==> src/rtl/memory_io_bridge.sv <==
// Memory/IO stage behind the multicycle processor: RAM, LED register and synchronised switches.
// Read data appears on DIN two edges after the address; there is no handshake and the bridge never stalls.
module memory_io_bridge #(
  parameter int DATA_W = 16,
  parameter int RAM_AW = 7,
  parameter int LED_W  = 10,
  parameter int SW_W   = 10
) (
  input  logic              Clock,
  input  logic              Resetn,
  input  logic [DATA_W-1:0] AddressOut,
  input  logic [DATA_W-1:0] DOUT,
  input  logic              Write,
  output logic [DATA_W-1:0] DIN,
  output logic [RAM_AW-1:0] RamAddr,
  output logic [DATA_W-1:0] RamWrData,
  output logic              RamWe,
  input  logic [DATA_W-1:0] RamRdData,
  input  logic [SW_W-1:0]   SW,
  output logic [LED_W-1:0]  LEDR,
  output logic              BusError
);

  typedef enum logic [1:0] {
    RGN_UNMAP = 2'd0,
    RGN_RAM   = 2'd1,
    RGN_LED   = 2'd2,
    RGN_SW    = 2'd3
  } region_t;

  region_t             region_in;
  region_t             region_d, region_q;
  logic [RAM_AW-1:0]   ram_addr_d, ram_addr_q;
  logic [DATA_W-1:0]   ram_wr_data_d, ram_wr_data_q;
  logic                ram_we_d, ram_we_q;
  logic [LED_W-1:0]    led_d, led_q;
  logic [DATA_W-1:0]   addr_d, addr_q;
  logic                addr_chg_d, addr_chg_q;
  logic                fwd_valid_d, fwd_valid_q;
  logic [DATA_W-1:0]   fwd_data_d, fwd_data_q;
  logic [SW_W-1:0]     sw_meta_d, sw_meta_q;
  logic [SW_W-1:0]     sw_sync_d, sw_sync_q;
  logic [DATA_W-1:0]   din_d, din_q;
  logic                bus_err_d, bus_err_q;

  always_comb begin
    region_in = RGN_UNMAP;
    case (AddressOut[DATA_W-1 -: 4])
      4'h0:    region_in = RGN_RAM;
      4'h1:    region_in = RGN_LED;
      4'h3:    region_in = RGN_SW;
      default: region_in = RGN_UNMAP;
    endcase
  end

  always_comb begin
    region_d      = region_in;
    ram_addr_d    = AddressOut[RAM_AW-1:0];
    ram_wr_data_d = DOUT;
    ram_we_d      = Write && (region_in == RGN_RAM);
    addr_d        = AddressOut;
    addr_chg_d    = (AddressOut != addr_q);
    sw_meta_d     = SW;
    sw_sync_d     = sw_meta_q;

    led_d = led_q;
    if (Write && (region_in == RGN_LED)) begin
      led_d = DOUT[LED_W-1:0];
    end

    // The RAM word being written this cycle may be read back before it lands in the array.
    fwd_valid_d = ram_we_q && (region_in == RGN_RAM) && (AddressOut[RAM_AW-1:0] == ram_addr_q);
    fwd_data_d  = ram_wr_data_q;

    din_d = '0;
    case (region_q)
      RGN_RAM: din_d = fwd_valid_q ? fwd_data_q : RamRdData;
      RGN_LED: din_d = {{(DATA_W-LED_W){1'b0}}, led_q};
      RGN_SW:  din_d = {{(DATA_W-SW_W){1'b0}}, sw_sync_q};
      default: din_d = '0;
    endcase

    // addr_chg_q keeps the post-reset unmapped region from raising a false error.
    bus_err_d = bus_err_q;
    if (Write && ((region_in == RGN_SW) || (region_in == RGN_UNMAP))) begin
      bus_err_d = 1'b1;
    end
    if ((region_q == RGN_UNMAP) && addr_chg_q) begin
      bus_err_d = 1'b1;
    end
  end

  always_ff @(posedge Clock or posedge Resetn) begin
    if (Resetn) begin
      region_q      <= RGN_UNMAP;
      ram_addr_q    <= '0;
      ram_wr_data_q <= '0;
      ram_we_q      <= 1'b0;
      led_q         <= '0;
      addr_q        <= '0;
      addr_chg_q    <= 1'b0;
      fwd_valid_q   <= 1'b0;
      fwd_data_q    <= '0;
      sw_meta_q     <= '0;
      sw_sync_q     <= '0;
      din_q         <= '0;
      bus_err_q     <= 1'b0;
    end else begin
      region_q      <= region_d;
      ram_addr_q    <= ram_addr_d;
      ram_wr_data_q <= ram_wr_data_d;
      ram_we_q      <= ram_we_d;
      led_q         <= led_d;
      addr_q        <= addr_d;
      addr_chg_q    <= addr_chg_d;
      fwd_valid_q   <= fwd_valid_d;
      fwd_data_q    <= fwd_data_d;
      sw_meta_q     <= sw_meta_d;
      sw_sync_q     <= sw_sync_d;
      din_q         <= din_d;
      bus_err_q     <= bus_err_d;
    end
  end

  assign DIN       = din_q;
  assign RamAddr   = ram_addr_q;
  assign RamWrData = ram_wr_data_q;
  assign RamWe     = ram_we_q;
  assign LEDR      = led_q;
  assign BusError  = bus_err_q;

endmodule
==> config.mk <==
export PLATFORM = ihp-sg13g2
export DESIGN_NAME = memory_io_bridge
export DESIGN_NICKNAME = d
export VERILOG_FILES = /design/src/rtl/memory_io_bridge.sv
export SDC_FILE = /design/constraint.sdc
export NUM_CORES = 1
export LEC_CHECK = 0
export ABC_CLOCK_PERIOD_IN_PS = 2900
export BUFFER_PORTS_ARGS = -buffer_cell sg13g2_buf_2
export CORE_UTILIZATION = 50
export CTS_CLUSTER_SIZE = 7
export DETAILED_ROUTE_END_ITERATION = 6
export PLACE_DENSITY = 0.84
export SETUP_SLACK_MARGIN = 0.2
export SLEW_MARGIN = 15
export SYNTH_ARGS = -nofsm -noshare
export SYNTH_HDL_FRONTEND = slang
export SYNTH_SLANG_ARGS = --single-unit
==> constraint.sdc <==
create_clock -name Clock -period 2.9 [get_ports Clock]
set_clock_uncertainty 0.15 [all_clocks]
set_input_delay 0.29 -clock Clock [delete_from_list [all_inputs] [get_ports Clock]]
set_output_delay 0.29 -clock Clock [all_outputs]
set_load 0.005 [all_outputs]
==> ihp-sg13g2_excerpts/config.mk <==
# From ihp-sg13g2/config.mk (excerpt)
# A value set with ?= is a default, which the design's own settings replace.
export DONT_USE_CELLS += \
sg13g2_lgcp_1 \
sg13g2_sighold \
sg13g2_slgcp_1 \
sg13g2_dfrbp_2
export MIN_ROUTING_LAYER    ?= Metal2
export MAX_ROUTING_LAYER    ?= Metal5
==> ihp-sg13g2_excerpts/tech.lef <==
# From ihp-sg13g2/lef/sg13g2_tech.lef (excerpt)
LAYER Metal1
  TYPE ROUTING ;
  DIRECTION HORIZONTAL ;
  PITCH 0.42 ;
  WIDTH 0.16 ;
END Metal1
LAYER Metal2
  TYPE ROUTING ;
  DIRECTION VERTICAL ;
  PITCH 0.48 ;
  WIDTH 0.20 ;
END Metal2
LAYER Metal3
  TYPE ROUTING ;
  DIRECTION HORIZONTAL ;
  PITCH 0.42 ;
  WIDTH 0.20 ;
END Metal3
LAYER Metal4
  TYPE ROUTING ;
  DIRECTION VERTICAL ;
  PITCH 0.48 ;
  WIDTH 0.20 ;
END Metal4
LAYER Metal5
  TYPE ROUTING ;
  DIRECTION HORIZONTAL ;
  PITCH 0.42 ;
  WIDTH 0.20 ;
END Metal5
# From ihp-sg13g2/lef/sg13g2_stdcell.lef (excerpt)
SITE CoreSite
  CLASS CORE ;
  SIZE 0.48 BY 3.78 ;
END CoreSite
==> ihp-sg13g2_excerpts/setRC.tcl <==
# From ihp-sg13g2/setRC.tcl (excerpt)
# Resistance in kohm and capacitance in pF, per um of wire. Final timing uses extracted values instead.
set_layer_rc -layer Metal2 -resistance 2.53519E-03 -capacitance 1.69121E-04
set_layer_rc -layer Metal3 -resistance 1.54329E-03 -capacitance 1.82832E-04
set_layer_rc -layer Metal4 -resistance 6.31424E-04 -capacitance 1.66454E-04
set_layer_rc -layer Metal5 -resistance 6.84051E-04 -capacitance 8.57431E-05
set_wire_rc -signal -resistance 2.07259E-03 -capacitance 1.73072E-04
set_wire_rc -clock -resistance 2.48603E-03 -capacitance 1.44812E-04
==> ihp-sg13g2_excerpts/cells.lib <==
/* An excerpt, not the whole library; the values are those that the flow read. It holds, for a
   selection of cell families, the type with the most instances after synthesis. Some cells of the
   worst setup path after synthesis are included. Some of that path's arcs have their delay table,
   with only the index points near the path's slews and loads. Of an arc's conditions, only those
   that set its delay on the path are kept. The other tables are samples, cut to their first index
   points. Other cells, attributes and tables are omitted. */
/* ihp-sg13g2/lib/sg13g2_stdcell_typ_1p20V_25C.lib */
library (sg13g2_stdcell_typ_1p20V_25C) {
  delay_model : table_lookup;
  capacitive_load_unit (1,pf);
  leakage_power_unit : "1pW";
  time_unit : "1ns";
  voltage_unit : "1V";
  nom_temperature : 25;
  nom_voltage : 1.2;
  operating_conditions (sg13g2_stdcell_typ_1p20V_25C) {
    process : 1;
    temperature : 25;
    voltage : 1.2;
  }
  lu_table_template (TIMING_DELAY_7x7ds1) {
    variable_1 : input_net_transition;
    variable_2 : total_output_net_capacitance;
  }
  power_lut_template (passive_POWER_7x1ds1) {
    variable_1 : input_transition_time;
  }
  cell (sg13g2_and3_1) {
    area : 12.7008;
    pin (X) {
      direction : "output";
      function : "(A*B*C)";
      timing () {
        related_pin : "C";
        timing_sense : positive_unate;
        timing_type : combinational;
        cell_rise (TIMING_DELAY_7x7ds1) {
          index_1 ("0.0186, 0.0966");
          index_2 ("0.001, 0.0234");
          values ( \
            "0.102966, 0.178324", \
            "0.132, 0.208011" \
          );
        }
      }
    }
    pin (A) {
      direction : "input";
      capacitance : 0.00253572;
      rise_capacitance : 0.0025286;
      fall_capacitance : 0.00254283;
    }
    pin (B) {
      direction : "input";
      capacitance : 0.00251441;
      rise_capacitance : 0.00255653;
      fall_capacitance : 0.00247229;
    }
    pin (C) {
      direction : "input";
      capacitance : 0.00252248;
      rise_capacitance : 0.00257661;
      fall_capacitance : 0.00246835;
    }
  }
  cell (sg13g2_buf_8) {
    area : 23.5872;
    pin (X) {
      direction : "output";
      function : "A";
      timing () {
        related_pin : "A";
        timing_sense : positive_unate;
        timing_type : combinational;
        cell_rise (TIMING_DELAY_7x7ds1) {
          index_1 ("0.0186, 0.0966");
          index_2 ("0.001, 0.1872, 0.312");
          values ( \
            "0.0558704, 0.128711, 0.172578", \
            "0.0936785, 0.167695, 0.211413" \
          );
        }
      }
    }
    pin (A) {
      direction : "input";
      capacitance : 0.00856578;
      rise_capacitance : 0.00870885;
      fall_capacitance : 0.00842272;
    }
  }
  cell (sg13g2_dfrbpq_1) {
    area : 48.9888;
    cell_leakage_power : 510.516;
    pin (Q) {
      direction : "output";
      function : "IQ";
    }
    pin (CLK) {
      direction : "input";
      capacitance : 0.00276968;
      rise_capacitance : 0.00296935;
      fall_capacitance : 0.00253673;
      internal_power () {
        rise_power (passive_POWER_7x1ds1) {
          index_1 ("0.0186, 0.0966, 0.174");
          values ( \
            "0.0110468, 0.0106605, 0.0106869" \
          );
        }
      }
    }
    pin (D) {
      direction : "input";
      capacitance : 0.00141962;
      rise_capacitance : 0.00140953;
      fall_capacitance : 0.00142972;
    }
    pin (RESET_B) {
      direction : "input";
      capacitance : 0.00508666;
      rise_capacitance : 0.00509659;
      fall_capacitance : 0.00507838;
    }
    ff (IQ,IQN) {
      clear : "RESET_B'";
      clocked_on : "CLK";
      next_state : "D";
    }
  }
  cell (sg13g2_inv_1) {
    area : 5.4432;
    cell_leakage_power : 63.0032;
    pin (Y) {
      direction : "output";
      function : "!(A)";
    }
    pin (A) {
      direction : "input";
      capacitance : 0.00286745;
      rise_capacitance : 0.0029192;
      fall_capacitance : 0.00281571;
    }
  }
  cell (sg13g2_mux2_1) {
    area : 18.144;
    cell_leakage_power : 246.339;
    pin (X) {
      direction : "output";
      function : "(!S*A0)+(S*A1)";
      timing () {
        related_pin : "S";
        timing_sense : negative_unate;
        timing_type : combinational;
        when : "(A0 * !A1)";
        cell_fall (TIMING_DELAY_7x7ds1) {
          index_1 ("0.0186, 0.0966, 0.174");
          index_2 ("0.001, 0.0234");
          values ( \
            "0.138607, 0.204684", \
            "0.171992, 0.237997", \
            "0.193266, 0.259153" \
          );
        }
      }
    }
    pin (A0) {
      direction : "input";
      capacitance : 0.00278055;
      rise_capacitance : 0.00282301;
      fall_capacitance : 0.00273808;
    }
    pin (A1) {
      direction : "input";
      capacitance : 0.00288461;
      rise_capacitance : 0.0029269;
      fall_capacitance : 0.00284232;
    }
    pin (S) {
      direction : "input";
      capacitance : 0.00505031;
      rise_capacitance : 0.00509659;
      fall_capacitance : 0.00500403;
    }
  }
  cell (sg13g2_nor3_2) {
    area : 16.3296;
    pin (Y) {
      direction : "output";
      function : "!(A+B+C)";
      timing () {
        related_pin : "A";
        timing_sense : negative_unate;
        timing_type : combinational;
        cell_rise (TIMING_DELAY_7x7ds1) {
          index_1 ("0.0186, 0.0966");
          index_2 ("0.001, 0.0468");
          values ( \
            "0.0698204, 0.274513", \
            "0.0948904, 0.301871" \
          );
        }
      }
    }
    pin (A) {
      direction : "input";
      capacitance : 0.00575969;
      rise_capacitance : 0.00569391;
      fall_capacitance : 0.00582547;
    }
    pin (B) {
      direction : "input";
      capacitance : 0.0057518;
      rise_capacitance : 0.00575015;
      fall_capacitance : 0.00575344;
    }
    pin (C) {
      direction : "input";
      capacitance : 0.00557185;
      rise_capacitance : 0.00574315;
      fall_capacitance : 0.00540054;
    }
  }
}
# ---- Yosys cells after proc, flatten, opt, wreduce, memory -nomap -nowiden
# Cells that the tools add are included.
dict set report totals {
  regBits 107
  input_bits 61
  output_inout_bits 51
  elab_cells 39
}
dict set report op_classes {
  n_eq_ne 10
  n_mux 5
  n_reduce_logical 11
}
# operator count
set ops {}
lappend ops {{$pmux 16 s3} 1}
lappend ops {{$mux 16} 1}
lappend ops {{$ne 16x16->1} 1}
lappend ops {{$eq 2x2->1 const B} 4}
lappend ops {{$eq 7x7->1} 1}
lappend ops {{$logic_and 1x1->1} 6}
lappend ops {{$pmux 2 s3} 1}
lappend ops {{$eq 2x1->1 const B} 2}
lappend ops {{$eq 4x1->1 const B} 1}
lappend ops {{$eq 4x2->1 const B} 1}
lappend ops {{$logic_not 2->1} 2}
lappend ops {{$logic_not 4->1} 1}
lappend ops {{$mux 1} 2}
lappend ops {{$reduce_bool 2->1} 1}
lappend ops {{$logic_or 1x1->1} 1}

# ---- Depth between registers and ports, before layout
dict set report logic_depth {
  depth_word 7
  ltp_mapped 5
  mapped_depth_nobuf 4
}

# ---- Least setup slack after synthesis
# Ideal clock, no wire load.
dict set report synth_timing {
  path_kind {in2reg}
  startpoint {input port AddressOut[14]}
  endpoint {register led_q[0] (netlist: LEDR[0])}
  setup_ns 0.122
  arrival_ns 0.783
  required_ns 2.628
  slack_ns 1.845
  stages 4
  n_path_buf 1
  cell_sequence {nor3_2 and3_1 buf_8 mux2_1}
}
dict set report synth_between {
  elab_chain_len 4
  elab_cells_between_ends 6
  classes_between {3 x eq/ne; 1 x mux; 2 x reduce/logical}
}
# element line_no
set synth_lines {}
lappend synth_lines {{start: declaration} 11} ;# input logic [DATA_W-1:0] AddressOut,
lappend synth_lines {{$eq 4x2->1, or another cell as far along} 48} ;# case (AddressOut[DATA_W-1 -: 4])
lappend synth_lines {{$pmux 2 s3 (*)} 48}
lappend synth_lines {{$eq 2x2->1 (*)} 67} ;# if (Write && (region_in == RGN_LED)) begin
lappend synth_lines {{$logic_and 1x1->1 (*)} 67}
lappend synth_lines {{end signal: assignment} 113} ;# led_q <= led_d;
lappend synth_lines {{end: declaration} 36} ;# logic [LED_W-1:0] led_d, led_q;
# Every way passes the cells marked *; elsewhere a longest branch is shown, timed or not.
# A chain may end at the register's enable or synchronous reset.

# ---- Worst setup path after layout
dict set report layout_timing {
  startpoint {input port AddressOut[14]}
  endpoint {register led_q[1] (netlist: LEDR[1])}
}
# The elaborated chain is that of the path after synthesis.

# ---- Cells and area after synthesis, for the excerpt's cell types
# cell_type count area_um2
set synth_cells_by_type {}
lappend synth_cells_by_type {dfrbpq_1 100 4898.9}
lappend synth_cells_by_type {mux2_1 30 544.3}
lappend synth_cells_by_type {inv_1 12 65.3}
lappend synth_cells_by_type {and3_1 2 25.4}
lappend synth_cells_by_type {buf_8 1 23.6}
lappend synth_cells_by_type {nor3_2 1 16.3}
lappend synth_cells_by_type {{other types (16)} 72 758.0}
lappend synth_cells_by_type {total 218 6331.9}

# ---- Worst setup path after synthesis, arc by arc
# Ideal clock, no wire load.
dict set report synth_launch {
  path_kind {in2reg}
  port_arrival_ns 0.2900
}
# cell_type arc edges in_slew_ns output_load_pF arc_delay_ns out_arrival_ns
set synth_path_arcs {}
lappend synth_path_arcs {nor3_2 A->Y fall->rise 0.0000 0.0084 0.0968 0.3868}
lappend synth_path_arcs {and3_1 C->X rise->rise 0.0875 0.0087 0.1548 0.5416}
lappend synth_path_arcs {buf_8 A->X rise->rise 0.0542 0.0510 0.0928 0.6344}
lappend synth_path_arcs {mux2_1 S->X rise->fall 0.0399 0.0014 0.1490 0.7834}
dict set report synth_path_end {
  arrival_ns 0.7834
  required_ns 2.6282
  slack_ns 1.8449
}

==> flow_summary_export.csv <==
group,metric,value,unit
status,outcome,"complete, but fails checks",
status,violated_checks,"fanout limit",
floorplanning,row_count,29,
layout,ratio_of_cells_with_drive_above_1_in_the_final_layout,31.3,%
place,detailedPlacementHpwl,8.39,mm
pwr,max-vdd-ir-drop,5.92,mV
layout,area.growth.synth_to_final,36.2,%
synth,syn_nets,279,
detailed_routing,avgRoutedWirePerCell,27.6,um
timing,drv_slew,0,
synth,synth-simple-area-share,4.33,%
clocking,cts.htree.levels,4,
global_routing,grt_first_pass_wirelength,17.6,mm
detailed_routing,detail_route.wirelength,11.5,mm
critical_path,worstPathMaxFanout,6,
critical_path,worstSetupStartpointType,"primary input",
timing,max_freq,676,MHz
clocking,clock-sinks,100,
timing,rsz0062_at_grt,"false",
detailed_routing,drt_iter0_markers,73,
detailed_routing,route.detailed.vias_per_inst,5.27,
place,detailedPlace.worstSlack,1400,ps
pwr,share_clk_of_total_power,25.9,%
clocking,clk_root_buffer_cell,"sg13g2_buf_4",
detailed_routing,num_vias,2188,
synth,synth.area.mux_share,8.60,%
synth,yosys-top-cells-area,"sg13g2_dfrbpq_1 (77%), sg13g2_mux2_1 (8.6%), sg13g2_xnor2_1 (2.5%), sg13g2_a22oi_1 (1.7%), sg13g2_xor2_1 (1.4%)",
floorplanning,initial_cell_density_of_the_core,51.7,%
critical_path,list_of_cells_traversed_by_the_critical_path,"dlygate4sd3_1 -> buf_2 -> nor3_2 -> and3_1 -> buf_1 -> mux2_1",
timing,layout_worst_path_cycle_share,51.0,%
synth,post_synth.cell_area_avg,29.0,um2
global_routing,globalRouteOverflowTotal,0,
critical_path,worst-path-buf-inv,3,
timing,relSlewSlack,89.8,%
layout,final_cell_mix,"sg13g2_buf_2 (111), sg13g2_dfrbpq_1 (100), sg13g2_dlygate4sd3_1 (49), sg13g2_mux2_1 (30), sg13g2_inv_1 (24)",
clocking,clk-insertion-delay-late,340,ps
critical_path,end_kind,"flop",
clocking,cts_inserted_buffers,17,
pwr,power_frac_seq,67.3,%
clocking,cts_buffer_depth,2,
global_routing,grt_antenna_before_repair,0,
worst_hold_path,hp-class,"reg2reg",
clocking,cts.clk_slew.worst_paths,40,ps
timing,finalCriticalPeriod,1480,ps
synth,synth-compound-area-share,2.86,%
clocking,post_cts_setup_buffer_count,0,
place,place.gp.congestion,0.541,
pwr,netSwitchingFraction,14.8,%
pwr,power.leakage,305,nW
pwr,switchingPower,430,uW
synth,synthesized_instance_count,218,
synth,synth_seq_cells,100,
floorplanning,die-width,148,um
layout,mostFrequentLayoutCell,"sg13g2_buf_2",
timing,pins_over_their_fanout_limit,1,
floorplanning,die_height,148,um
timing,fin_worst_hold_slack,44.9,ps
global_routing,largest_net_degree_at_the_start_of_global_routing,17,
clocking,tritoncts,"done",
pwr,power.combinational.fraction,6.8,%
timing,worstMarginPinSlew,255,ps
global_routing,first_global_vias,2348,
synth,post_synthesis_instance_area,6330,um2
timing,timing.setup.tns,0,ps
layout,footprint_of_the_flip_flops_and_latches,4900,um2
timing,finalHoldViolations,0,
layout,multi_input_comb_area,1250,um2
critical_path,timing.critical_path.required,2970,ps
pwr,power.density,338,nW/um2
layout,nets,466,
critical_path,worst_path_max_delay_cell,"sg13g2_dlygate4sd3_1",
detailed_routing,drt_pre_antenna_iters,4,
global_routing,grt_usage,7.57,%
critical_path,cp_data_arrival_time,1550,ps
timing,finalSetupViolations,0,
detailed_routing,route.detailed.drc,0,
timing,final_critical_path_setup_slack,1420,ps
floorplanning,tap-cell-count,0,
place,place.port_buffers,111,
detailed_routing,antenna_violating_nets_post_route,0,
run,maxCapViolations,0,
critical_path,delay_contributed_by_the_slowest_stage_of_the_critical_path,360,ps
synth,yosysWarnings,1,
synth,synthXorXnorAreaFrac,3.90,%
synth,yosys.area.top_type,"sg13g2_dfrbpq_1",
layout,n_fill_cell,506,
synth,synthDistinctLibCells,22,
layout,insertedDiodeCount,0,
synth,netlist.area_leader.share,77.4,%
critical_path,critical_path.top_delay_family,"buffers and inverters",
clocking,cts.repair.resized,0,
clocking,hold_buffers,48,
pwr,internal_power,2.48,mW
floorplanning,dieArea,21800,um2
critical_path,path_class,"in2reg",
synth,ys_seq_area_share,77.4,%
synth,synth_comb_area_leader,"multiplexers",
floorplanning,core-area,12300,um2
floorplanning,design.portCount,112,
## cells in the mapped netlist
library cell,n
sg13g2_a21oi_1,7
sg13g2_a22oi_1,10
sg13g2_and2_1,3
sg13g2_and3_1,2
sg13g2_buf_1,9
sg13g2_buf_2,2
sg13g2_buf_4,1
sg13g2_buf_8,1
sg13g2_dfrbpq_1,100
sg13g2_inv_1,12
sg13g2_mux2_1,30
sg13g2_nand2_1,6
sg13g2_nand2b_1,7
sg13g2_nand4_1,3
sg13g2_nor2_1,2
sg13g2_nor2b_1,2
sg13g2_nor3_2,1
sg13g2_nor4_1,1
sg13g2_nor4_2,1
sg13g2_o21ai_1,1
sg13g2_xnor2_1,11
sg13g2_xor2_1,6
## routing by layer
layer / up-vias / wire, um / global-route usage [%]
Metal5: - / 0 / 0
Metal4: 0 / 97 / 0
Metal1: 1197 / - / -
Metal2: 971 / 6790 / 20.7
Metal3: 20 / 4590 / 10.8
## registers in the layout, summed over array words and instances (netlist names)
register / flops
DIN: 16
RamWrData: 16
addr_q: 16
fwd_data_q: 16
LEDR: 10
sw_meta_q: 10
sw_sync_q: 10
region_q: 2
BusError: 1
RamWe: 1
addr_chg_q: 1
fwd_valid_q: 1
## power by group through the flow
stage	registers (mW)	clock network, mW	logic [mW]
CTS	1.96	0.769	0.199
finish	1.96	0.754	0.199
detailed placement	1.98	0	0.158
floorplan	1.98	0	0.0649
global placement	1.98	0	0.154
global route	1.97	0.822	0.217
## layout make-up
cell class / count / share of cell area, %
sequential: 100 / 56.8
timing repair buffer: 181 / 22.7
multi-input combinational: 93 / 14.4
clock buffer: 17 / 4.54
clock inverter: 12 / 0.757
inverter: 12 / 0.757
## cells by family after synthesis
logic type             after synthesis
flip-flops                         100
AND/OR/NAND/NOR                     28
AO/OA/AOI/OAI                       18
XOR/XNOR                            17
multiplexers                        30
buffers and inverters               25
## final timing paths
kind                       cells after the start                     end              startpoint  slack (ps)
max                                            6     LEDR[1]$_DFFE_PP0P_          AddressOut[14]        1420
min                                            0  sw_sync_q[9]$_DFF_PP0_  sw_meta_q[9]$_DFF_PP0_          40
max reg2reg                                    5        DIN[3]$_DFF_PP0_   fwd_valid_q$_DFF_PP0_        1610
min reg2reg                                    0  sw_sync_q[9]$_DFF_PP0_  sw_meta_q[9]$_DFF_PP0_          40
max in group asynchronous                      5  sw_meta_q[3]$_DFF_PP0_                  Resetn        1730
min in group asynchronous                      2     addr_q[1]$_DFF_PP0_                  Resetn         120
## stage by stage
stage | total power, mW | area [um2] | util, % | cells
final | 2.91 | 8630 | 70.4 | 415
after global routing | 3.00 | 8630 | 70.4 | 415
after CTS | 2.93 | 8610 | 70.2 | 414
after detailed placement | 2.14 | 7370 | 60.1 | 337
after global placement | 2.13 | 7370 | 60.1 | 337
after floorplan | 2.04 | 6330 | - | 218
(Power assumes the default switching activity.)
